Note: the PDK is modified. The flow below ran on ASAP7 with modified .lib files, in which the cells' delays, pin capacitances and power were randomly rescaled. The results are therefore not those of the original ASAP7. The other PDK files (.lef, .gds, wire RC) are unchanged.

### src/rtl/keypad_scanner.sv
// 4x4 hex keypad scanner: walks the columns, debounces whole-scan results,
// pulses once per accepted key and shifts each accepted digit into a 16-bit value.
module keypad_scanner #(
   parameter int SCAN_TICKS     = 5000,
   parameter int DEBOUNCE_SCANS = 4
) (
   input  logic        clk,
   input  logic        rst_n,
   input  logic [3:0]  row_n,
   input  logic        clear,
   output logic [3:0]  col_n,
   output logic        key_valid,
   output logic [3:0]  key_code,
   output logic        key_down,
   output logic [15:0] value
);

   localparam int DW = (SCAN_TICKS > 1) ? $clog2(SCAN_TICKS) : 1;
   localparam int CW = $clog2(DEBOUNCE_SCANS + 1);

   typedef enum logic [1:0] {
      S_IDLE,
      S_DEBOUNCE,
      S_PRESSED,
      S_RELEASE
   } state_t;

   function automatic logic [2:0] count_hits(input logic [3:0] v);
      count_hits = {2'b00, v[0]} + {2'b00, v[1]} + {2'b00, v[2]} + {2'b00, v[3]};
   endfunction

   function automatic logic [1:0] first_row(input logic [3:0] v);
      first_row = 2'd0;
      for (int i = 3; i >= 0; i--) begin
         if (v[i]) first_row = 2'(i);
      end
   endfunction

   logic [DW-1:0] dwell_q, dwell_d;
   logic [1:0]    col_idx_q, col_idx_d;
   logic [3:0]    row_s1_q, row_s2_q;
   logic [1:0]    acc_cnt_q, acc_cnt_d;
   logic [3:0]    acc_key_q, acc_key_d;
   state_t        state_q, state_d;
   logic [CW-1:0] cnt_q, cnt_d;
   logic [3:0]    cand_q, cand_d;
   logic          key_valid_q, key_valid_d;
   logic [3:0]    key_code_q, key_code_d;
   logic          key_down_q, key_down_d;
   logic [15:0]   value_q, value_d;

   logic          sample, scan_done;
   logic [3:0]    rows_low;
   logic [2:0]    hits, hit_sum;
   logic [1:0]    base_cnt, scan_cnt;
   logic [3:0]    scan_key;
   logic          res_none, res_key, accept;
   logic [3:0]    accept_code;

   // Column scan and per-scan accumulation of low rows. The result for the
   // scan is formed combinationally on the column-3 sample so the FSM can act
   // on that same edge.
   always_comb begin
      sample    = (dwell_q == DW'(SCAN_TICKS - 1));
      scan_done = sample && (col_idx_q == 2'd3);
      dwell_d   = sample ? '0 : dwell_q + DW'(1);
      col_idx_d = sample ? col_idx_q + 2'd1 : col_idx_q;

      rows_low = ~row_s2_q;
      hits     = count_hits(rows_low);
      base_cnt = (col_idx_q == 2'd0) ? 2'd0 : acc_cnt_q;
      hit_sum  = {1'b0, base_cnt} + hits;
      scan_cnt = (hit_sum > 3'd2) ? 2'd2 : hit_sum[1:0];
      if (hits == 3'd1) begin
         scan_key = {first_row(rows_low), col_idx_q};
      end else if (col_idx_q == 2'd0) begin
         scan_key = 4'h0;
      end else begin
         scan_key = acc_key_q;
      end

      acc_cnt_d = sample ? scan_cnt : acc_cnt_q;
      acc_key_d = sample ? scan_key : acc_key_q;
      res_none  = (scan_cnt == 2'd0);
      res_key   = (scan_cnt == 2'd1);
   end

   // MULTI falls through as "not a key" everywhere except PRESSED/RELEASE,
   // where any activity keeps the key held.
   always_comb begin
      state_d     = state_q;
      cnt_d       = cnt_q;
      cand_d      = cand_q;
      key_valid_d = 1'b0;
      key_code_d  = key_code_q;
      key_down_d  = key_down_q;
      value_d     = clear ? 16'h0000 : value_q;
      accept      = 1'b0;
      accept_code = cand_q;

      if (scan_done) begin
         unique case (state_q)
            S_IDLE: begin
               if (res_key) begin
                  if (DEBOUNCE_SCANS <= 1) begin
                     accept      = 1'b1;
                     accept_code = scan_key;
                  end else begin
                     state_d = S_DEBOUNCE;
                     cand_d  = scan_key;
                     cnt_d   = CW'(1);
                  end
               end
            end
            S_DEBOUNCE: begin
               if (res_key && scan_key == cand_q) begin
                  if (int'(cnt_q) + 1 >= DEBOUNCE_SCANS) begin
                     accept      = 1'b1;
                     accept_code = cand_q;
                  end else begin
                     cnt_d = cnt_q + CW'(1);
                  end
               end else if (res_key) begin
                  cand_d = scan_key;
                  cnt_d  = CW'(1);
               end else begin
                  state_d = S_IDLE;
               end
            end
            S_PRESSED: begin
               if (res_none) begin
                  if (DEBOUNCE_SCANS <= 1) begin
                     state_d    = S_IDLE;
                     key_down_d = 1'b0;
                  end else begin
                     state_d = S_RELEASE;
                     cnt_d   = CW'(1);
                  end
               end
            end
            S_RELEASE: begin
               if (res_none) begin
                  if (int'(cnt_q) + 1 >= DEBOUNCE_SCANS) begin
                     state_d    = S_IDLE;
                     key_down_d = 1'b0;
                  end else begin
                     cnt_d = cnt_q + CW'(1);
                  end
               end else begin
                  state_d = S_PRESSED;
               end
            end
            default: state_d = S_IDLE;
         endcase
      end

      if (accept) begin
         state_d     = S_PRESSED;
         cand_d      = accept_code;
         key_valid_d = 1'b1;
         key_code_d  = accept_code;
         key_down_d  = 1'b1;
         if (!clear) value_d = {value_q[11:0], accept_code};
      end
   end

   always_ff @(posedge clk) begin
      if (!rst_n) begin
         dwell_q     <= '0;
         col_idx_q   <= 2'd0;
         row_s1_q    <= 4'hF;
         row_s2_q    <= 4'hF;
         acc_cnt_q   <= 2'd0;
         acc_key_q   <= 4'h0;
         state_q     <= S_IDLE;
         cnt_q       <= '0;
         cand_q      <= 4'h0;
         key_valid_q <= 1'b0;
         key_code_q  <= 4'h0;
         key_down_q  <= 1'b0;
         value_q     <= 16'h0000;
      end else begin
         dwell_q     <= dwell_d;
         col_idx_q   <= col_idx_d;
         row_s1_q    <= row_n;
         row_s2_q    <= row_s1_q;
         acc_cnt_q   <= acc_cnt_d;
         acc_key_q   <= acc_key_d;
         state_q     <= state_d;
         cnt_q       <= cnt_d;
         cand_q      <= cand_d;
         key_valid_q <= key_valid_d;
         key_code_q  <= key_code_d;
         key_down_q  <= key_down_d;
         value_q     <= value_d;
      end
   end

   assign col_n     = ~(4'b0001 << col_idx_q);
   assign key_valid = key_valid_q;
   assign key_code  = key_code_q;
   assign key_down  = key_down_q;
   assign value     = value_q;

endmodule
### config.mk
export PLATFORM = asap7
export DESIGN_NAME = keypad_scanner
export DESIGN_NICKNAME = d
export VERILOG_FILES = /design/src/rtl/keypad_scanner.sv
export SDC_FILE = /design/constraint.sdc
export NUM_CORES = 1
export LEC_CHECK = 0
export ABC_AREA = 1
export BC_NLDM_LIB_FILES = /design/modified/asap7sc7p5t_AO_RVT_FF_nldm_211120.lib /design/modified/asap7sc7p5t_INVBUF_RVT_FF_nldm_220122.lib /design/modified/asap7sc7p5t_OA_RVT_FF_nldm_211120.lib /design/modified/asap7sc7p5t_SIMPLE_RVT_FF_nldm_211120.lib /design/modified/asap7sc7p5t_SEQ_RVT_FF_nldm_220123.lib
export BUFFER_PORTS_ARGS = -buffer_cell BUFx2_ASAP7_75t_R
export CAP_MARGIN = 5
export CORE_AREA = 2 2 13 13.2
export CORNER = BC
export DETAILED_ROUTE_END_ITERATION = 6
export DIE_AREA = 0 0 15 15.2
export MAX_ROUTING_LAYER = M5
export SLEW_MARGIN = 15
export SYNTH_ARGS = -nofsm -noshare
export SYNTH_HDL_FRONTEND = slang
export SYNTH_SLANG_ARGS = --single-unit
### constraint.sdc
# times in ps, capacitances in fF
create_clock -name clk -period 470 [get_ports clk]
set_clock_uncertainty 15 [all_clocks]
set_input_delay 70.5 -clock clk [delete_from_list [all_inputs] [get_ports clk]]
set_output_delay 70.5 -clock clk [all_outputs]
set_load 1 [all_outputs]
### asap7_excerpts/config.mk
# Excerpt of asap7/config.mk
# A value set with ?= is a default, which the design's own settings replace.
export DONT_USE_CELLS          = *x1p*_ASAP7* *xp*_ASAP7*
export DONT_USE_CELLS          += SDF* ICG*
export IO_PLACER_H             ?= M4
export IO_PLACER_V             ?= M5
export PLACE_DENSITY ?= 0.60
export MIN_ROUTING_LAYER       ?= M2
export MIN_CLK_ROUTING_LAYER   ?= M4
export MAX_ROUTING_LAYER       ?= M7
### asap7_excerpts/tech.lef
# Excerpt of asap7/lef/asap7_tech_1x_201209.lef
LAYER M2
  TYPE ROUTING ;
  DIRECTION HORIZONTAL ;
  WIDTH 0.018 ;
  PITCH 0.045 0.036 ;
END M2
LAYER M3
  TYPE ROUTING ;
  DIRECTION VERTICAL ;
  PITCH 0.036 ;
  WIDTH 0.018 ;
END M3
LAYER M4
  TYPE ROUTING ;
  DIRECTION HORIZONTAL ;
  PITCH 0.048 ;
  WIDTH 0.024 ;
END M4
LAYER M5
  TYPE ROUTING ;
  DIRECTION VERTICAL ;
  PITCH 0.048 ;
  WIDTH 0.024 ;
END M5
LAYER M6
  TYPE ROUTING ;
  DIRECTION HORIZONTAL ;
  PITCH 0.064 ;
  WIDTH 0.032 ;
END M6
LAYER M7
  TYPE ROUTING ;
  DIRECTION VERTICAL ;
  PITCH 0.064 ;
  WIDTH 0.032 ;
  TYPE ROUTING ;
  DIRECTION VERTICAL ;
END M7
# Excerpt of asap7/lef/asap7sc7p5t_28_R_1x_220121a.lef
SITE asap7sc7p5t
  CLASS CORE ;
  SIZE 0.054 BY 0.270 ;
END asap7sc7p5t
### asap7_excerpts/setRC.tcl
# Excerpt of asap7/setRC.tcl
# Resistance in kohm and capacitance in fF, per um of wire. Final timing uses extracted values instead.
set_layer_rc -layer M2 -resistance 4.62311E-02 -capacitance 1.84542E-01
set_layer_rc -layer M3 -resistance 3.63251E-02 -capacitance 1.53955E-01
set_layer_rc -layer M4 -resistance 2.03083E-02 -capacitance 1.89434E-01
set_layer_rc -layer M5 -resistance 1.93005E-02 -capacitance 1.71593E-01
set_layer_rc -layer M6 -resistance 1.18619E-02 -capacitance 1.76146E-01
set_layer_rc -layer M7 -resistance 1.25311E-02 -capacitance 1.47030E-01
set_wire_rc -signal -resistance 3.23151E-02 -capacitance 1.73323E-01
set_wire_rc -clock -resistance 5.13971E-02 -capacitance 1.44549E-01
### asap7_excerpts/modified/cells.lib
/* Modified .lib (not the original ASAP7 values) */
/* Excerpt of the modified library that the flow read. Cells: for some kinds of gate, the type with
   the most instances after synthesis of the first run. It also covers part of the worst setup path
   after layout of the first run. Delay tables are given for some arcs of that path, cut to the rows
   and columns near its slews and loads. Of an arc's conditions, only those that set its delay on
   the path are kept. Further tables are examples, with their first few index points only. All files
   have the units and conditions of the first. Other cells, attributes and tables are omitted. */
/* /design/modified/asap7sc7p5t_AO_RVT_FF_nldm_211120.lib (modified) */
library (asap7sc7p5t_AO_RVT_FF_nldm_211120) {
  delay_model : table_lookup;
  capacitive_load_unit (1,ff);
  leakage_power_unit : "1pW";
  time_unit : "1ps";
  voltage_unit : "1V";
  input_threshold_pct_fall : 50;
  input_threshold_pct_rise : 50;
  nom_voltage : 0.77;
  output_threshold_pct_fall : 50;
  output_threshold_pct_rise : 50;
  slew_lower_threshold_pct_fall : 10;
  slew_lower_threshold_pct_rise : 10;
  slew_upper_threshold_pct_fall : 90;
  slew_upper_threshold_pct_rise : 90;
  lu_table_template (delay_template_7x7_x1) {
    variable_1 : input_net_transition;
    variable_2 : total_output_net_capacitance;
  }
  power_lut_template (power_template_7x7_x1) {
    variable_1 : input_transition_time;
    variable_2 : total_output_net_capacitance;
  }
  cell (AO21x1_ASAP7_75t_R) {
    area : 0.08748;
    leakage_power () {
      value : 50.8494;
    }
    pin (Y) {
      direction : output;
      function : "(A1 * A2) + (B)";
      internal_power () {
        related_pin : "B";
        when : "(!A1 * !A2)";
        rise_power (power_template_7x7_x1) {
          index_1 ("5, 10, 20");
          index_2 ("0.72, 1.44");
          values ( \
            "0.112107, 0.117381", \
            "0.106724, 0.111064", \
            "0.103572, 0.107506" \
          );
        }
      }
    }
    pin (A1) {
      direction : input;
      capacitance : 0.675809;
    }
    pin (A2) {
      direction : input;
      capacitance : 0.691249;
    }
    pin (B) {
      direction : input;
      capacitance : 0.691565;
    }
  }
  cell (AOI21x1_ASAP7_75t_R) {
    area : 0.11664;
    pin (Y) {
      direction : output;
      function : "(!A1 * !B) + (!A2 * !B)";
      timing () {
        related_pin : "B";
        timing_sense : negative_unate;
        timing_type : combinational;
        when : "(A1 * !A2)";
        cell_fall (delay_template_7x7_x1) {
          index_1 ("10, 20, 40");
          index_2 ("2.88, 5.76");
          values ( \
            "7.44531, 11.0196", \
            "9.42961, 13.1659", \
            "12.1926, 17.0104" \
          );
        }
      }
    }
    pin (A1) {
      direction : input;
      capacitance : 1.35137;
    }
    pin (A2) {
      direction : input;
      capacitance : 1.18785;
    }
    pin (B) {
      direction : input;
      capacitance : 1.35337;
    }
  }
}
/* /design/modified/asap7sc7p5t_INVBUF_RVT_FF_nldm_220122.lib (modified) */
library (asap7sc7p5t_INVBUF_RVT_FF_nldm_211120) {
  lu_table_template (delay_template_7x7_x1) {
    variable_1 : input_net_transition;
    variable_2 : total_output_net_capacitance;
  }
  cell (BUFx2_ASAP7_75t_R) {
    area : 0.0729;
    leakage_power () {
      value : 80.8901;
    }
    pin (Y) {
      direction : output;
      function : "A";
      timing () {
        related_pin : "A";
        timing_sense : positive_unate;
        timing_type : combinational;
        cell_rise (delay_template_7x7_x1) {
          index_1 ("5, 10");
          index_2 ("1.44, 2.88, 5.76");
          values ( \
            "12.448, 14.6914, 18.6695", \
            "13.9437, 16.1814, 20.1619" \
          );
        }
      }
    }
    pin (A) {
      direction : input;
      capacitance : 0.582812;
    }
  }
  cell (INVx1_ASAP7_75t_R) {
    area : 0.04374;
    leakage_power () {
      value : 30.9854;
    }
    pin (Y) {
      direction : output;
      function : "!A";
      timing () {
        related_pin : "A";
        timing_sense : negative_unate;
        timing_type : combinational;
        cell_rise (delay_template_7x7_x1) {
          index_1 ("5, 10");
          index_2 ("0.72, 1.44");
          values ( \
            "5.35398, 7.38976", \
            "6.87759, 9.12331" \
          );
        }
      }
    }
    pin (A) {
      direction : input;
      capacitance : 0.765762;
    }
  }
}
/* /design/modified/asap7sc7p5t_OA_RVT_FF_nldm_211120.lib (modified) */
library (asap7sc7p5t_OA_RVT_FF_nldm_211120) {
  lu_table_template (delay_template_7x7_x1) {
    variable_1 : input_net_transition;
    variable_2 : total_output_net_capacitance;
  }
  cell (OA21x2_ASAP7_75t_R) {
    area : 0.10206;
    leakage_power () {
      value : 63.9322;
    }
    pin (Y) {
      direction : output;
      function : "(A1 * B) + (A2 * B)";
      timing () {
        related_pin : "A1";
        timing_sense : positive_unate;
        timing_type : combinational;
        cell_rise (delay_template_7x7_x1) {
          index_1 ("5, 10, 20");
          index_2 ("1.44, 2.88, 5.76");
          values ( \
            "15.1489, 17.6, 21.7984", \
            "16.5644, 19.0161, 23.2113", \
            "19.2783, 21.7047, 25.8914" \
          );
        }
      }
    }
    pin (A1) {
      direction : input;
      capacitance : 0.674009;
    }
    pin (A2) {
      direction : input;
      capacitance : 0.706854;
    }
    pin (B) {
      direction : input;
      capacitance : 0.69359;
    }
  }
}
/* /design/modified/asap7sc7p5t_SIMPLE_RVT_FF_nldm_211120.lib (modified) */
library (asap7sc7p5t_SIMPLE_RVT_FF_nldm_250407) {
  lu_table_template (delay_template_7x7) {
    variable_1 : input_net_transition;
    variable_2 : total_output_net_capacitance;
  }
  power_lut_template (power_template_7x7) {
    variable_1 : input_transition_time;
    variable_2 : total_output_net_capacitance;
  }
  cell (AND3x1_ASAP7_75t_R) {
    area : 0.08748;
    cell_leakage_power : 52.8755;
    leakage_power () {
      value : 52.8755;
    }
    pin (Y) {
      direction : output;
      function : "(A * B * C)";
      timing () {
        related_pin : "C";
        timing_sense : positive_unate;
        timing_type : combinational;
        cell_fall (delay_template_7x7) {
          index_1 ("5, 10, 20, 40");
          index_2 ("11.52, 23.04, 46.08");
          values ( \
            "23.3273, 40.1148, 73.6495", \
            "24.3976, 41.1792, 74.7262", \
            "26.255, 43.0359, 76.55", \
            "28.9419, 45.7251, 79.249" \
          );
        }
      }
    }
    pin (A) {
      direction : input;
      capacitance : 0.601056;
    }
    pin (B) {
      direction : input;
      capacitance : 0.563451;
    }
    pin (C) {
      direction : input;
      capacitance : 0.593784;
    }
  }
  cell (FAx1_ASAP7_75t_R) {
    area : 0.20412;
    cell_leakage_power : 130.887;
    leakage_power () {
      value : 130.887;
    }
    pin (CON) {
      direction : output;
      function : "(!A * !B) + (!A * !CI) + (!B * !CI)";
    }
    pin (SN) {
      direction : output;
      function : "(A * B * !CI) + (A * !B * CI) + (!A * B * CI) + (!A * !B * !CI)";
      timing () {
        related_pin : "B";
        timing_sense : non_unate;
        timing_type : combinational;
        cell_fall (delay_template_7x7) {
          index_1 ("10, 20, 40");
          index_2 ("5.76, 11.52");
          values ( \
            "68.2292, 121.481", \
            "70.5502, 123.906", \
            "75.353, 128.739" \
          );
        }
      }
    }
    pin (A) {
      direction : input;
      capacitance : 2.47237;
    }
    pin (B) {
      direction : input;
      capacitance : 2.7128;
    }
    pin (CI) {
      direction : input;
      capacitance : 1.99806;
    }
  }
  cell (NAND2x1_ASAP7_75t_R) {
    area : 0.08748;
    cell_leakage_power : 62.7996;
    leakage_power () {
      value : 62.7996;
    }
    pin (Y) {
      direction : output;
      function : "(!A) + (!B)";
      timing () {
        related_pin : "B";
        timing_sense : negative_unate;
        timing_type : combinational;
        cell_rise (delay_template_7x7) {
          index_1 ("80, 160");
          index_2 ("0.72, 1.44");
          values ( \
            "20.4396, 25.8375", \
            "28.955, 35.8999" \
          );
        }
      }
      internal_power () {
        related_pin : "B";
        rise_power (power_template_7x7) {
          index_1 ("5, 10, 20");
          index_2 ("0.72, 1.44");
          values ( \
            "0.344459, 0.376605", \
            "0.314167, 0.342057", \
            "0.303458, 0.320143" \
          );
        }
      }
    }
    pin (A) {
      direction : input;
      capacitance : 0.884764;
    }
    pin (B) {
      direction : input;
      capacitance : 0.886051;
    }
  }
  cell (NOR2x1_ASAP7_75t_R) {
    area : 0.08748;
    cell_leakage_power : 40.3682;
    leakage_power () {
      value : 40.3682;
    }
    pin (Y) {
      direction : output;
      function : "(!A * !B)";
    }
    pin (A) {
      direction : input;
      capacitance : 1.03497;
    }
    pin (B) {
      direction : input;
      capacitance : 1.04898;
    }
  }
  cell (NOR2x2_ASAP7_75t_R) {
    area : 0.1458;
    pin (Y) {
      direction : output;
      function : "(!A * !B)";
      timing () {
        related_pin : "A";
        timing_sense : negative_unate;
        timing_type : combinational;
        cell_fall (delay_template_7x7) {
          index_1 ("10, 20");
          index_2 ("2.88, 5.76");
          values ( \
            "8.72482, 11.685", \
            "11.067, 14.3547" \
          );
        }
      }
    }
    pin (A) {
      direction : input;
      capacitance : 2.00289;
    }
    pin (B) {
      direction : input;
      capacitance : 2.11525;
    }
  }
  cell (OR2x2_ASAP7_75t_R) {
    area : 0.08748;
    cell_leakage_power : 63.0114;
    leakage_power () {
      value : 63.0114;
    }
    pin (Y) {
      direction : output;
      function : "(A) + (B)";
      timing () {
        related_pin : "A";
        timing_sense : positive_unate;
        timing_type : combinational;
        cell_rise (delay_template_7x7) {
          index_1 ("5, 10, 20");
          index_2 ("1.44, 2.88, 5.76");
          values ( \
            "9.14157, 10.649, 13.3063", \
            "10.1404, 11.6439, 14.3062", \
            "12.023, 13.5264, 16.1816" \
          );
        }
      }
    }
    pin (A) {
      direction : input;
      capacitance : 0.706166;
    }
    pin (B) {
      direction : input;
      capacitance : 0.703612;
    }
  }
  cell (XOR2x2_ASAP7_75t_R) {
    area : 0.16038;
    cell_leakage_power : 129.33;
    leakage_power () {
      value : 129.33;
    }
    pin (Y) {
      direction : output;
      function : "(A * !B) + (!A * B)";
      timing () {
        related_pin : "A";
        timing_sense : non_unate;
        timing_type : combinational;
        cell_rise (delay_template_7x7) {
          index_1 ("5, 10, 20");
          index_2 ("1.44, 2.88");
          values ( \
            "16.6643, 18.5294", \
            "17.7229, 19.5909", \
            "19.5638, 21.4334" \
          );
        }
      }
    }
    pin (A) {
      direction : input;
      capacitance : 1.09541;
    }
    pin (B) {
      direction : input;
      capacitance : 1.18991;
    }
  }
}
/* /design/modified/asap7sc7p5t_SEQ_RVT_FF_nldm_220123.lib (modified) */
library (asap7sc7p5t_SEQ_RVT_FF_nldm_220123) {
  lu_table_template (delay_template_7x7) {
    variable_1 : input_net_transition;
    variable_2 : total_output_net_capacitance;
  }
  power_lut_template (passive_power_template_7x1) {
    variable_1 : input_transition_time;
  }
  cell (DFFHQNx1_ASAP7_75t_R) {
    area : 0.2916;
    leakage_power () {
      value : 102.475;
    }
    pin (QN) {
      direction : output;
      function : "IQN";
      timing () {
        related_pin : "CLK";
        timing_sense : non_unate;
        timing_type : rising_edge;
        cell_rise (delay_template_7x7) {
          index_1 ("10, 20");
          index_2 ("2.88, 5.76");
          values ( \
            "39.2243, 47.3563", \
            "41.5369, 49.652" \
          );
        }
      }
    }
    pin (CLK) {
      direction : input;
      capacitance : 0.469809;
      internal_power () {
        when : "(!D * !QN)";
        fall_power (passive_power_template_7x1) {
          index_1 ("5, 10");
          values ( \
            "0.722639, 0.716806" \
          );
        }
      }
    }
    pin (D) {
      direction : input;
      capacitance : 0.559215;
    }
    ff (IQN,IQNN) {
      clocked_on : "CLK";
      next_state : "!D";
    }
  }
}
Results with the modified .lib:
# == After elaboration in Yosys (flattened, before gate mapping) ==
# Cells that the tools add are included.
# totals
ff_bits,60
inputBits,7
output_inout_bits,26
wordCells,104
# classes
add_sub_neg,8
n_lt_le_gt_ge,2
eq_ne,19
shifts,1
n_mux,39
bitwise,4
reduce_logical,17
# op_table
operator,n
$mux 16,3
$mux 2,14
$mux 4,4
$mux 3,5
$ne 3x3->1 const B,5
$add 13x1->13 const B,1
$eq 13x13->1 const B,1
$pmux 3 s4,1
$reduce_and 6->1,2
$mux 1,10
$ne 2x2->1 const B,5
$reduce_bool 2->1,5
$not 4->4,2
$pmux 2 s4,1
$pmux 4 s2,1
$reduce_and 4->1,2
$eq 2x2->1 const B,3
$logic_not 2->1,3
$add 3x1->4 const B,1
$eq 2x1->1 const B,2
$eq 4x4->1,1
$ge 4x3->1 const B,1
$ne 4x4->1 const B,1
$reduce_or 2->1,2
other kinds (12),14

# == Logic depth before layout (Yosys ltp) ==
# Gate-level depths: netlist of the first run.
# logic_depth
depth_word,14
depth_mapped,12
mapped_depth_nobuf,11

# == Worst setup path before layout of the first run ==
# OpenSTA, ideal clock, no wires.
# synth_timing
kind,register to register
startpoint,register row_s2_q[1]
endpoint,register value_q[4] (netlist: value[4])
setup_ps,13.6
arrival_time_ps,249.2
required_ps,441.4
path_slack_ps,192.1
path_stages_with_launch,13
n_path_buf,2
period_less_slack_ps,277.9
cell_sequence,DFFHQNx1 > FAx1 > OR2x2 > AOI21x1 > NOR2x1 > AOI21x1 > AO21x2 > NOR2x2 > AND3x1 > BUFx6f > AO21x1 > BUFx6f > AOI22x1
# synth_between
elab_chain_cells,13
word_cells_on_any_way,18
cone_classes,4 x add/sub; 1 x order compare; 3 x eq/ne; 8 x mux; 1 x bitwise; 1 x reduce/logical
# synth_lines
element,line_no,source
from (decl),41,"logic [3:0] row_s1_q, row_s2_q;"
from (signal assigned),186,row_s2_q <= row_s1_q;
$not 4->4 (*),69,rows_low = ~row_s2_q;
$add 1x1->2,29,"count_hits = {2'b00, v[0]} + {2'b00, v[1]} + {2'b00, v[2]} + {2'b00, v[3]};"
$add 2x1->3,29,
$add 3x1->3,29,
$add 2x3->3,72,"hit_sum = {1'b0, base_cnt} + hits;"
$gt 3x2->1,73,scan_cnt = (hit_sum > 3'd2) ? 2'd2 : hit_sum[1:0];
$mux 2,73,
$eq 2x1->1,85,res_key = (scan_cnt == 2'd1);
$logic_and 1x1->1 (*),116,if (res_key && scan_key == cand_q) begin
$mux 1 (*),116,
$mux 1 (*),102,unique case (state_q)
$mux 1 (*),101,if (scan_done) begin
$mux 16 (*),157,if (accept) begin
to (signal assigned),195,value_q <= value_d;
to (decl),50,"logic [15:0] value_q, value_d;"
# Every way passes the cells marked *; elsewhere a longest branch is shown, timed or not.
# A chain may end at the register's enable or synchronous reset.

# == Worst setup path in the final report of the first run ==
# layout_timing
startpoint,register row_s2_q[1]
endpoint,register value_q[5] (netlist: value[5])
# Same word-level chain as after synthesis.

# == The excerpt's cells in the synthesized netlist of the first run ==
# synth_cell_usage
cell,n,total_area_um2
INVx1,65,2.843
DFFHQNx1,60,17.496
AO21x1,46,4.024
AOI21x1,40,4.666
NAND2x1,33,2.887
NOR2x1,26,2.274
AND3x1,24,2.100
OA21x2,10,1.021
OR2x2,10,0.875
BUFx2,6,0.437
XOR2x2,3,0.481
FAx1,1,0.204
NOR2x2,1,0.146
other types (21),69,8.004
total,394,47.458

# == Worst setup path after layout of the first run, arc by arc ==
# Extracted parasitics: loads include the wires, and delays are computed at the effective capacitance, not at the whole load.
# layout_launch
kind,register to register
launch_clock_arrival_ps,43.6
# layout_path_arcs
cell,arc,edges,wire_delay_in_ps,input_transition_ps,output_load_fF,cell_delay_ps
DFFHQNx1,CLK -> QN,rise -> rise,0.0,13.6,5.32,46.8
FAx1,B -> SN,rise -> fall,0.3,36.3,5.88,73.4
NAND2x1,B -> Y,fall -> rise,0.7,90.3,1.26,25.7
AOI21x1,A2 -> Y,rise -> fall,0.1,28.6,7.29,16.1
NOR2x1,B -> Y,fall -> rise,0.7,27.6,1.45,11.1
AOI21x1,B -> Y,rise -> fall,0.1,14.2,5.64,11.4
NOR2x1,B -> Y,fall -> rise,0.8,24.3,2.00,12.2
NOR2x2,A -> Y,rise -> fall,0.2,16.2,2.91,10.1
AND3x1,C -> Y,fall -> fall,0.2,11.4,14.56,27.8
AO21x1,A1 -> Y,fall -> fall,0.9,50.4,7.43,28.3
AOI22x1,A1 -> Y,fall -> rise,0.7,29.3,0.70,10.4
# layout_capture
arrival_time_ps,321.6
required_ps,490.6
path_slack_ps,169.0

Results with the modified .lib:
==> results.ini, run 1 <==
[global_route]
grt_pass1_vias=2988
track_usage=0.0622
grt_max_degree=26
grt_util_m4=0.0218
grtUsagem2=0.110
grt-busiest-layer=M2
grt_pass1_wl_um=1420
grt_util_m3=0.0895
grt_overflow=0

[die]
initial_utilization=0.403
core_area_sq_um=118
fp.dieW_um=15
num_rows=40
io_pins=33
die-area_sq_um=228
dieHeight_um=15.2

[synth]
syn_inst=394
synth-seq-cells=60
netlist_area_sq_um=47.5
syn_area_per_cell_sq_um=0.120
seq_area_frac_synth=0.369
netlist_top_cells_area=DFFHQNx1 (37%), AOI21x1 (9.8%), AO21x1 (8.5%)
synth.most_common_cell=INVx1
synth_warnings=1
synthesis.nets=402
yosysTopAreaCellShare=0.369
synth_common_cells=INVx1 (65), DFFHQNx1 (60), AO21x1 (46), AOI21x1 (40), NAND2x1 (33)
synth.distinct_cells=34
async_flop_share=0
synth_top_cell_by_area=DFFHQNx1
synth_ff_type=DFFHQNx1

[cts]
cts.sinks=60
numCtsBuffers=9
cts_tree=built
cts_setup_buffers=0
ctsRootBufferMaster=BUFx4
htreeDepth=3
cts_resized=0
path_clk_slew_ps=14
hold_buffers=0
clk_path_buf_depth=2
clk_latency_ps=44

[routing]
drt_first_iter_violations=67
dr_total_vias=3217
dr.pass1.iters=2
routedWlPerCell_um=1.71
via_per_inst=6.33
ant_nets=0
remaining_drc_errors=0
totalWireLength_um=869

[setup_path]
setup.worst_path.start_class=flip-flop
worstSetupStartpoint=row_s2_q[1]$_SDFF_PN1_
arrival_ps=322
r2r_setup_slack_ps=169
r2r-start=row_s2_q[1]$_SDFF_PN1_
crit_fanout=18
crit_path_end_kind=flip-flop
worst_r2r_path_depth=10
crit_type=flip-flop to flip-flop
required_ps=491
r2r_end=value[5]$_SDFF_PN0_

[placement]
place.port_buffers=32
gp_congestion=0.641
hpwl_um=673
dp_slack_ps=167

[sta]
setup_viol=0
slew-limit-headroom=0.683
worstMarginPinSlew_ps=102
hold_viol=0
finalMaxSlewViolations=0
fin_ws_ps=169
rsz0062_at_grt=no
setup_tns_ps=0
max_freq_mhz=3320
post-route-min-period_ps=301
period_share=0.641

[layout]
antenna_cells=0
layout-drive-gt1-share=0.236
syn_to_final_growth_pct=10.7
utilization=0.446
nets=433

[power_and_ir_drop]
vdd_ir_drop_max_mv=2.67
power.density_mw_per_mm2=7330
p_leak_nw=24.6

[min_path]
min_from=row_s1_q[0]$_SDFF_PN1_
hold_path_class=flip-flop to flip-flop
whs_endpoint=row_s2_q[0]$_SDFF_PN1_
whs_path_depth=1

[outcome]
status=finished clean

[job]
maxCapViolCount=0

==> sequential cells by signal (all words and copies together) (netlist names) <==
register,count
value,16
dwell_q,13
acc_key_q,4
cand_q,4
key_code,4
row_s1_q,4
row_s2_q,4
cnt_q,3
acc_cnt_q,2
col_idx_q,2
state_q,2
key_down,1
key_valid,1
==> final cells by class <==
type	count	area, sq um
Fill cell	629	65.3
Multi-Input combinational cell	253	25.6
Sequential cell	60	17.5
Inverter	68	3.03
Timing Repair Buffer	33	2.42
Tap cell	80	2.33
Clock buffer	13	1.57
Clock inverter	1	0.0729
==> worst max path at each step <==
stage                     endpoint  slack [ps]  cells past startpoint
2_1_floorplan  value[4]$_SDFF_PN0_         192                     12
3_5_place_dp   value[5]$_SDFF_PN0_         167                     10
5_1_grt        value[4]$_SDFF_PN0_         154                     10
4_1_cts        value[6]$_SDFF_PN0_         169                     10
3_3_place_gp   value[5]$_SDFF_PN0_         173                     10
6_report       value[5]$_SDFF_PN0_         169                     10
==> critical path, stage by stage (launching register included) <==
cell and delay [ps]:
DFFHQNx1 47, FAx1 73, NAND2x1 26, AOI21x1 16, NOR2x1 11, AOI21x1 11, NOR2x1 12, NOR2x2 10
AND3x1 28, AO21x1 28, AOI22x1 10
==> logic make-up (layout without fill, tap and decap cells) <==
kind of cell               Yosys count  count (layout)  synth area share
xor gates and xnor gates             4               4            0.0138
adders and majority gates            1               1           0.00430
AOI/OAI and AO/OA                  114             114             0.261
buffers and inverters               81             115            0.0922
DFF                                 60              60             0.369
and+or+nand+nor                    134             134             0.260
==> power breakdown <==
part | switching, mW | total, mW | internal (mW)
Sequential | 0.00186 | 0.194 | 0.192
Clock | 0.0639 | 0.151 | 0.0872
Combinational | 0.0255 | 0.0399 | 0.0144
Total | 0.0913 | 0.385 | 0.294
==> metal layers <==
metal  routed length [um]  vias to the layer above
M1                      -                     1348
M2                    393                     1736
M3                    392                      115
M4                     67                       18
M5                     15                        0
M6                      0                        0
M7                      0                        -
==> placed cells by master, fill, tap and decap left out, types with 2 or more instances in the layout <==
cell and instances:
INVx1 65, DFFHQNx1 60, AO21x1 46, AOI21x1 40
NAND2x1 33, BUFx2 33, NOR2x1 26, AND3x1 24
AND2x2 21, OR2x2 10, OA21x2 10, BUFx4 9
OAI22x1 6, OR4x1 5, AND5x1 4, OR3x1 4
AOI22x1 4, XOR2x2 3, AOI211x1 3, INVx2 2
OAI21x1 2, AND3x4 2, INVx3 2, BUFx8 2
==> metrics by stage <==
| step | area, sq um | hold slack (ps) | std cells | total power, mW |
|---|---|---|---|---|
| 2_1_floorplan | 47.5 | 12.5 | 394 | 0.236 |
| 3_3_place_gp | 50.9 | 12.7 | 494 | 0.240 |
| 3_5_place_dp | 50.9 | 13.0 | 494 | 0.240 |
| 4_1_cts | 52.5 | 13.3 | 508 | 0.388 |
| 5_1_grt | 52.5 | 14.0 | 508 | 0.395 |
| 6_report | 52.5 | 13.2 | 508 | 0.385 |
Note: power is estimated with default switching activity, not from simulation.
==> run 2: changes to the inputs <==
==> constraint.sdc (replaced) <==
# times in ps, capacitances in fF
create_clock -name clk -period 310 [get_ports clk]
set_clock_uncertainty 15 [all_clocks]
set_input_delay 46.5 -clock clk [delete_from_list [all_inputs] [get_ports clk]]
set_output_delay 46.5 -clock clk [all_outputs]
set_load 1 [all_outputs]
Results with the modified .lib:
==> run 2 against run 1 <==
Against the previous run:
- cell count increased by 1.2%
- flip-flop and latch count unchanged
- die area unchanged
- critical path type unchanged
- critical endpoint is now key_code[2]$_SDFFE_PN0P_
- largest power group unchanged
==> results.ini, run 2 (synthesized netlist as in run 1, its figures left out) <==
[outcome]
status=finished clean

[routing]
dr_total_vias=3185  ; -0.99%
routedWlPerCell_um=1.71  ; about the same
remaining_drc_errors=0  ; unchanged
dr.pass1.iters=4  ; +2
drt_first_iter_violations=61  ; -9.0%
wl_m2_um=408  ; +3.8%
wl_m3_um=393  ; +0.26%
totalWireLength_um=880  ; +1.3%
dr_wl_m4_um=58  ; -13%
via_per_inst=6.20  ; -2.2%
ant_nets=0  ; unchanged

[placement]
gp_congestion=0.632  ; -1.4%
place_area_sq_um=51.0  ; +0.17%
placedCellCount=495  ; +0.20%
place.port_buffers=32  ; unchanged
hpwl_um=674  ; about the same
dp_slack_ps=5.92  ; -161 ps

[sta]
worstMarginPinSlew_ps=100  ; -1.38 ps
setup_tns_ps=0  ; unchanged
period_share=0.907  ; +0.266
hold_viol=0  ; unchanged
slew-limit-headroom=0.687  ; +0.00433
finalMaxSlewViolations=0  ; unchanged
hold-worst-slack_ps=3.45  ; -9.76 ps
fin_ws_ps=28.9  ; -140 ps
max_freq_mhz=3560  ; +7.1%
post-route-min-period_ps=281  ; -20.0 ps
rsz0062_at_grt=no
setup_viol=0  ; unchanged

[layout]
fin_area_sq_um=53.2  ; +1.4%
finalNonFillerCells=514  ; +1.2%
final_common_cell=INVx1
seqCellArea_sq_um=17.5  ; unchanged
nets=439  ; +1.4%
layout-drive-gt1-share=0.247  ; +0.0106
fillCellCount=618  ; -1.7%
syn_to_final_growth_pct=12.2
multiInputGateArea_sq_um=25.6  ; unchanged
final_cell_mix=INVx1 (65), DFFHQNx1 (60), AO21x1 (46)
largest_reg_flops=16  ; unchanged
antenna_cells=0  ; unchanged

[setup_path]
required_ps=329  ; -161 ps
setup.worst_path.start_class=flip-flop
crit_type=flip-flop to flip-flop
arrival_ps=301  ; -21 ps
crit_path_end_kind=flip-flop
crit_fanout=13  ; -5

[cts]
clk_path_buf_depth=2  ; unchanged
cts_resized=0  ; unchanged
cts_tree=built
htreeDepth=3  ; unchanged
path_clk_slew_ps=14  ; about the same
ctsRootBufferMaster=BUFx4
numCtsBuffers=9  ; unchanged
cts.sinks=60  ; unchanged
clk_latency_ps=44  ; about the same

[die]
initial_utilization=0.403  ; unchanged
num_rows=40  ; unchanged
core_area_sq_um=118  ; unchanged
die-area_sq_um=228  ; unchanged
dieHeight_um=15.2  ; unchanged
fp.dieW_um=15  ; unchanged
io_pins=33  ; unchanged

[global_route]
grt_overflow=0  ; unchanged
grt_pass1_wl_um=1470  ; +3.6%
grt_max_degree=26  ; unchanged
grt_pass1_vias=3085  ; +3.2%
track_usage=0.0644  ; +0.00222

[power_and_ir_drop]
combPwrFrac=0.101  ; -0.003
power_switching_mw=0.138  ; +51%
power_frac_clock=0.422  ; +0.030
power.density_mw_per_mm2=11600  ; +58%
vdd_ir_drop_max_mv=4.37  ; +64%
swShare=0.224  ; -0.0135
pwr-share-seq=0.477  ; -0.027
intPower_mw=0.479  ; +63%
p_leak_nw=25.2  ; +2.5%

[min_path]
hold_path_class=primary input to flip-flop

[job]
maxCapViolCount=0  ; unchanged

[run 2: cell types whose count changed in the layout (fill, tap and decap cells not counted), sizes merged]
cell,change
BUF,+7
INV,-1
[run 2: power by group through the flow]
| stage | Combinational, mW | Sequential, mW | Clock [mW] |
|---|---|---|---|
| after floorplan | 0.0553 | 0.303 | 0 |
| after global placement | 0.0600 | 0.304 | 0 |
| after detailed placement | 0.0604 | 0.304 | 0 |
| after CTS | 0.0617 | 0.294 | 0.264 |
| after global routing | 0.0652 | 0.294 | 0.273 |
| final | 0.0623 | 0.294 | 0.261 |
[run 2: repair_timing]
| item | 4_1_cts | 5_1_grt |
|---|---|---|
| endpoints found under the setup margin | 0 | 8 |
| setup buffers | 0 | 1 |
| endpoints found under the hold margin | 4 | 0 |
| hold buffers | 4 | 0 |
[run 2: through the flow]
stage           util  power, mW
2_1_floorplan      -      0.358
3_3_place_gp   0.433      0.363
3_5_place_dp   0.433      0.364
4_1_cts        0.451      0.620
5_1_grt        0.452      0.632
6_report       0.452      0.617
[run 2: path summary, 6_finish.rpt]
check	start	endpoint	slack, ps	cells past startpoint
worst min-delay path	rst_n	row_s2_q[2]$_SDFF_PN1_	3	2
worst max register to register	row_s2_q[0]$_SDFF_PN1_	key_code[2]$_SDFFE_PN0P_	29	12
worst min register to register	row_s1_q[0]$_SDFF_PN1_	row_s2_q[0]$_SDFF_PN1_	13	1
worst max-delay path	row_s2_q[0]$_SDFF_PN1_	key_code[2]$_SDFFE_PN0P_	29	12
[run 2: cell type report]
class / instances / area share
Clock buffer: 14 / 0.0359
Tap cell: 80 / 0.0438
Inverter: 68 / 0.0570
Sequential cell: 60 / 0.329
Multi-Input combinational cell: 253 / 0.481
Timing Repair Buffer: 39 / 0.0542
[run 2: metal layers]
| metal | GRT usage | share of wire | vias up |
|---|---|---|---|
| M4 | 0.0192 | 0.066 | 22 |
| M5 | 0.0174 | 0.022 | 0 |
| M7 | - | 0 | - |
| M2 | 0.115 | 0.46 | 1691 |
| M1 | - | - | 1360 |
| M6 | - | 0 | 0 |
| M3 | 0.0908 | 0.45 | 112 |
[run 2: worst max-delay path: stages (launching register included)]
cell and delay, ps:
DFFHQNx1 45, FAx1 45, BUFx3 20, OR2x2 12
AOI21x1 16, NOR2x1 11, AOI21x1 15, AO21x2 15
NOR2x2 7, AND3x1 23, BUFx3 24, AO21x1 13
AOI21x1 5
==> run 3: changes to the inputs <==
--- a/config.mk
+++ b/config.mk
@@ -13,7 +13,6 @@
 export CORNER = BC
 export DETAILED_ROUTE_END_ITERATION = 6
 export DIE_AREA = 0 0 15 15.2
-export MAX_ROUTING_LAYER = M5
 export SLEW_MARGIN = 15
 export SYNTH_ARGS = -nofsm -noshare
 export SYNTH_HDL_FRONTEND = slang
Results with the modified .lib:
==> run 3 against run 2 <==
Against the previous run:
- setup slack worse by 0.89 ps
- design area shrank 0.41%
- flip-flop and latch count unchanged
- core utilization down 0.19 points
- critical path depth unchanged
- non-clock buffer count is the same
- maximum frequency shrank 0.32%
- cell count increased by 0.39%
- sequential share of layout area is 0.14 points higher
- sequential power hardly changed
- critical path type unchanged
- power is 5.0% lower
- hold slack got worse by 0.65 ps
- largest cell class unchanged
- largest power group unchanged
==> results.ini, run 3 (synthesized netlist as in run 1, its figures left out) <==
[global_route]
grt_pass1_vias=3113  ; +0.91%
track_usage=0.0498  ; -0.0146
grt_max_degree=26  ; unchanged
grt_overflow=0  ; unchanged
grt_pass1_wl_um=1490  ; +1.0%

[routing]
ant_nets=0  ; unchanged
wl_m3_um=413  ; +5.1%
dr_wl_m4_um=49  ; -16%
drt_first_iter_violations=81  ; +33%
wl_m2_um=413  ; +1.2%
dr_total_vias=3268  ; +2.6%
totalWireLength_um=897  ; +1.9%
routedWlPerCell_um=1.74  ; +1.5%
dr.pass1.iters=4  ; unchanged
remaining_drc_errors=0  ; unchanged
via_per_inst=6.33  ; +2.2%

[sta]
rsz0062_at_grt=no
worstMarginPinSlew_ps=100  ; +0.114 ps
post-route-min-period_ps=282  ; +0.889 ps
max_freq_mhz=3550  ; -0.32%
hold_viol=0  ; unchanged
period_share=0.910  ; +0.00287
slew-limit-headroom=0.687  ; about the same
setup_viol=0  ; unchanged
finalMaxSlewViolations=0  ; unchanged
setup_tns_ps=0  ; unchanged

[power_and_ir_drop]
p_leak_nw=25.0  ; -1.1%
vdd_ir_drop_max_mv=4.09  ; -6.5%
power.density_mw_per_mm2=11000  ; -4.7%

[setup_path]
required_ps=331  ; about the same
r2r-start=row_s2_q[0]$_SDFF_PN1_
crit_path_end_kind=flip-flop
arrival_ps=303  ; +2 ps
worstSetupStartpoint=row_s2_q[0]$_SDFF_PN1_
r2r_setup_slack_ps=28  ; about the same
crit_fanout=13  ; unchanged
worst_r2r_path_depth=12  ; unchanged
crit_type=flip-flop to flip-flop
setup.worst_path.start_class=flip-flop
r2r_end=key_code[3]$_SDFFE_PN0P_

[layout]
nets=439  ; unchanged
fin_area_sq_um=53.0  ; -0.41%
utilization=0.450  ; -0.00186
syn_to_final_growth_pct=11.7
largest_reg_flops=16  ; unchanged
final_cell_mix=INVx1 (65), DFFHQNx1 (60), AO21x1 (46)
antenna_cells=0  ; unchanged
layout-drive-gt1-share=0.250  ; +0.00346
final_common_cell=INVx1

[min_path]
hold_path_class=primary input to flip-flop
whs_path_depth=2  ; unchanged
min_from=rst_n
whs_endpoint=row_s2_q[2]$_SDFF_PN1_

[placement]
hpwl_um=674  ; unchanged
place_area_sq_um=51.0  ; unchanged
gp_congestion=0.570  ; -9.8%
place.port_buffers=32  ; unchanged

[die]
die-area_sq_um=228  ; unchanged
dieHeight_um=15.2  ; unchanged
core_area_sq_um=118  ; unchanged
num_rows=40  ; unchanged
fp.dieW_um=15  ; unchanged
io_pins=33  ; unchanged
initial_utilization=0.403  ; unchanged

[outcome]
status=finished clean

[cts]
clk_latency_ps=45  ; about the same
clk_path_buf_depth=2  ; unchanged
path_clk_slew_ps=14  ; about the same
numCtsBuffers=9  ; unchanged
cts.sinks=60  ; unchanged
ctsRootBufferMaster=BUFx4
cts_tree=built
htreeDepth=3  ; unchanged
cts_resized=0  ; unchanged

[job]
maxCapViolCount=0  ; unchanged

-- run 3: cell count changes in the layout (fill, tap and decap cells not counted) --
cell	change
INVx3	+3
BUFx2	+2
BUFx8	-2
BUFx12	-1
-- run 3: where the power goes --
group | switching, mW | internal [mW]
combinational | 0.0389 | 0.0233
sequential | 0.00284 | 0.291
clock | 0.106 | 0.124
-- run 3: metal layers --
metal  part of all wire  GRT usage
M2                 0.46      0.118
M3                 0.46     0.0915
M4                0.055     0.0158
M5                0.023     0.0185
M6                    0          0
M7                    0          0
-- run 3: through the flow --
| step | hold WS, ps | setup WS, ps | cells | total power, mW |
|---|---|---|---|---|
| detailed placement | 13.0 | 4.89 | 495 | 0.364 |
| global route | 0.918 | 20.7 | 516 | 0.602 |
| floorplan | 12.5 | 32.1 | 394 | 0.358 |
| CTS | 2.00 | 6.82 | 515 | 0.588 |
| finish | 2.80 | 28.0 | 516 | 0.586 |
| global placement | 12.6 | 12.4 | 495 | 0.363 |
-- run 3: worst max-delay path by stage --
stage                                     to  cells past startpoint  slack, ps
floorplan                value[4]$_SDFF_PN0_                     12         32
global placement        value[14]$_SDFF_PN0_                     11         12
detailed placement  key_code[3]$_SDFFE_PN0P_                     11          5
CTS                 key_code[3]$_SDFFE_PN0P_                     11          7
global route        key_code[2]$_SDFFE_PN0P_                     12         21
finish              key_code[3]$_SDFFE_PN0P_                     12         28
-- run 3: area by class of cell --
type | count | area [sq um]
Multi-Input combinational cell | 253 | 25.6
Tap cell | 80 | 2.33
Clock buffer | 13 | 1.47
Clock inverter | 3 | 0.219
Timing Repair Buffer | 39 | 2.89
Fill cell | 653 | 64.8
Inverter | 68 | 3.03
Sequential cell | 60 | 17.5
-- run 3: repair_timing --
| action | CTS | global route |
|---|---|---|
| endpoints found under the hold margin | 4 | 0 |
| hold buffers | 4 | 0 |
| setup buffers | 0 | 1 |
| endpoints found under the setup margin | 0 | 7 |
-- run 3: worst max-delay path, cell delays in order, from the launching register on --
cell	delay, ps
DFFHQNx1	45
FAx1	46
BUFx3	20
OR2x2	12
AOI21x1	16
NOR2x1	11
AOI21x1	15
AO21x2	15
NOR2x2	7
AND3x1	22
BUFx3	24
AO21x1	13
AOI21x1	5
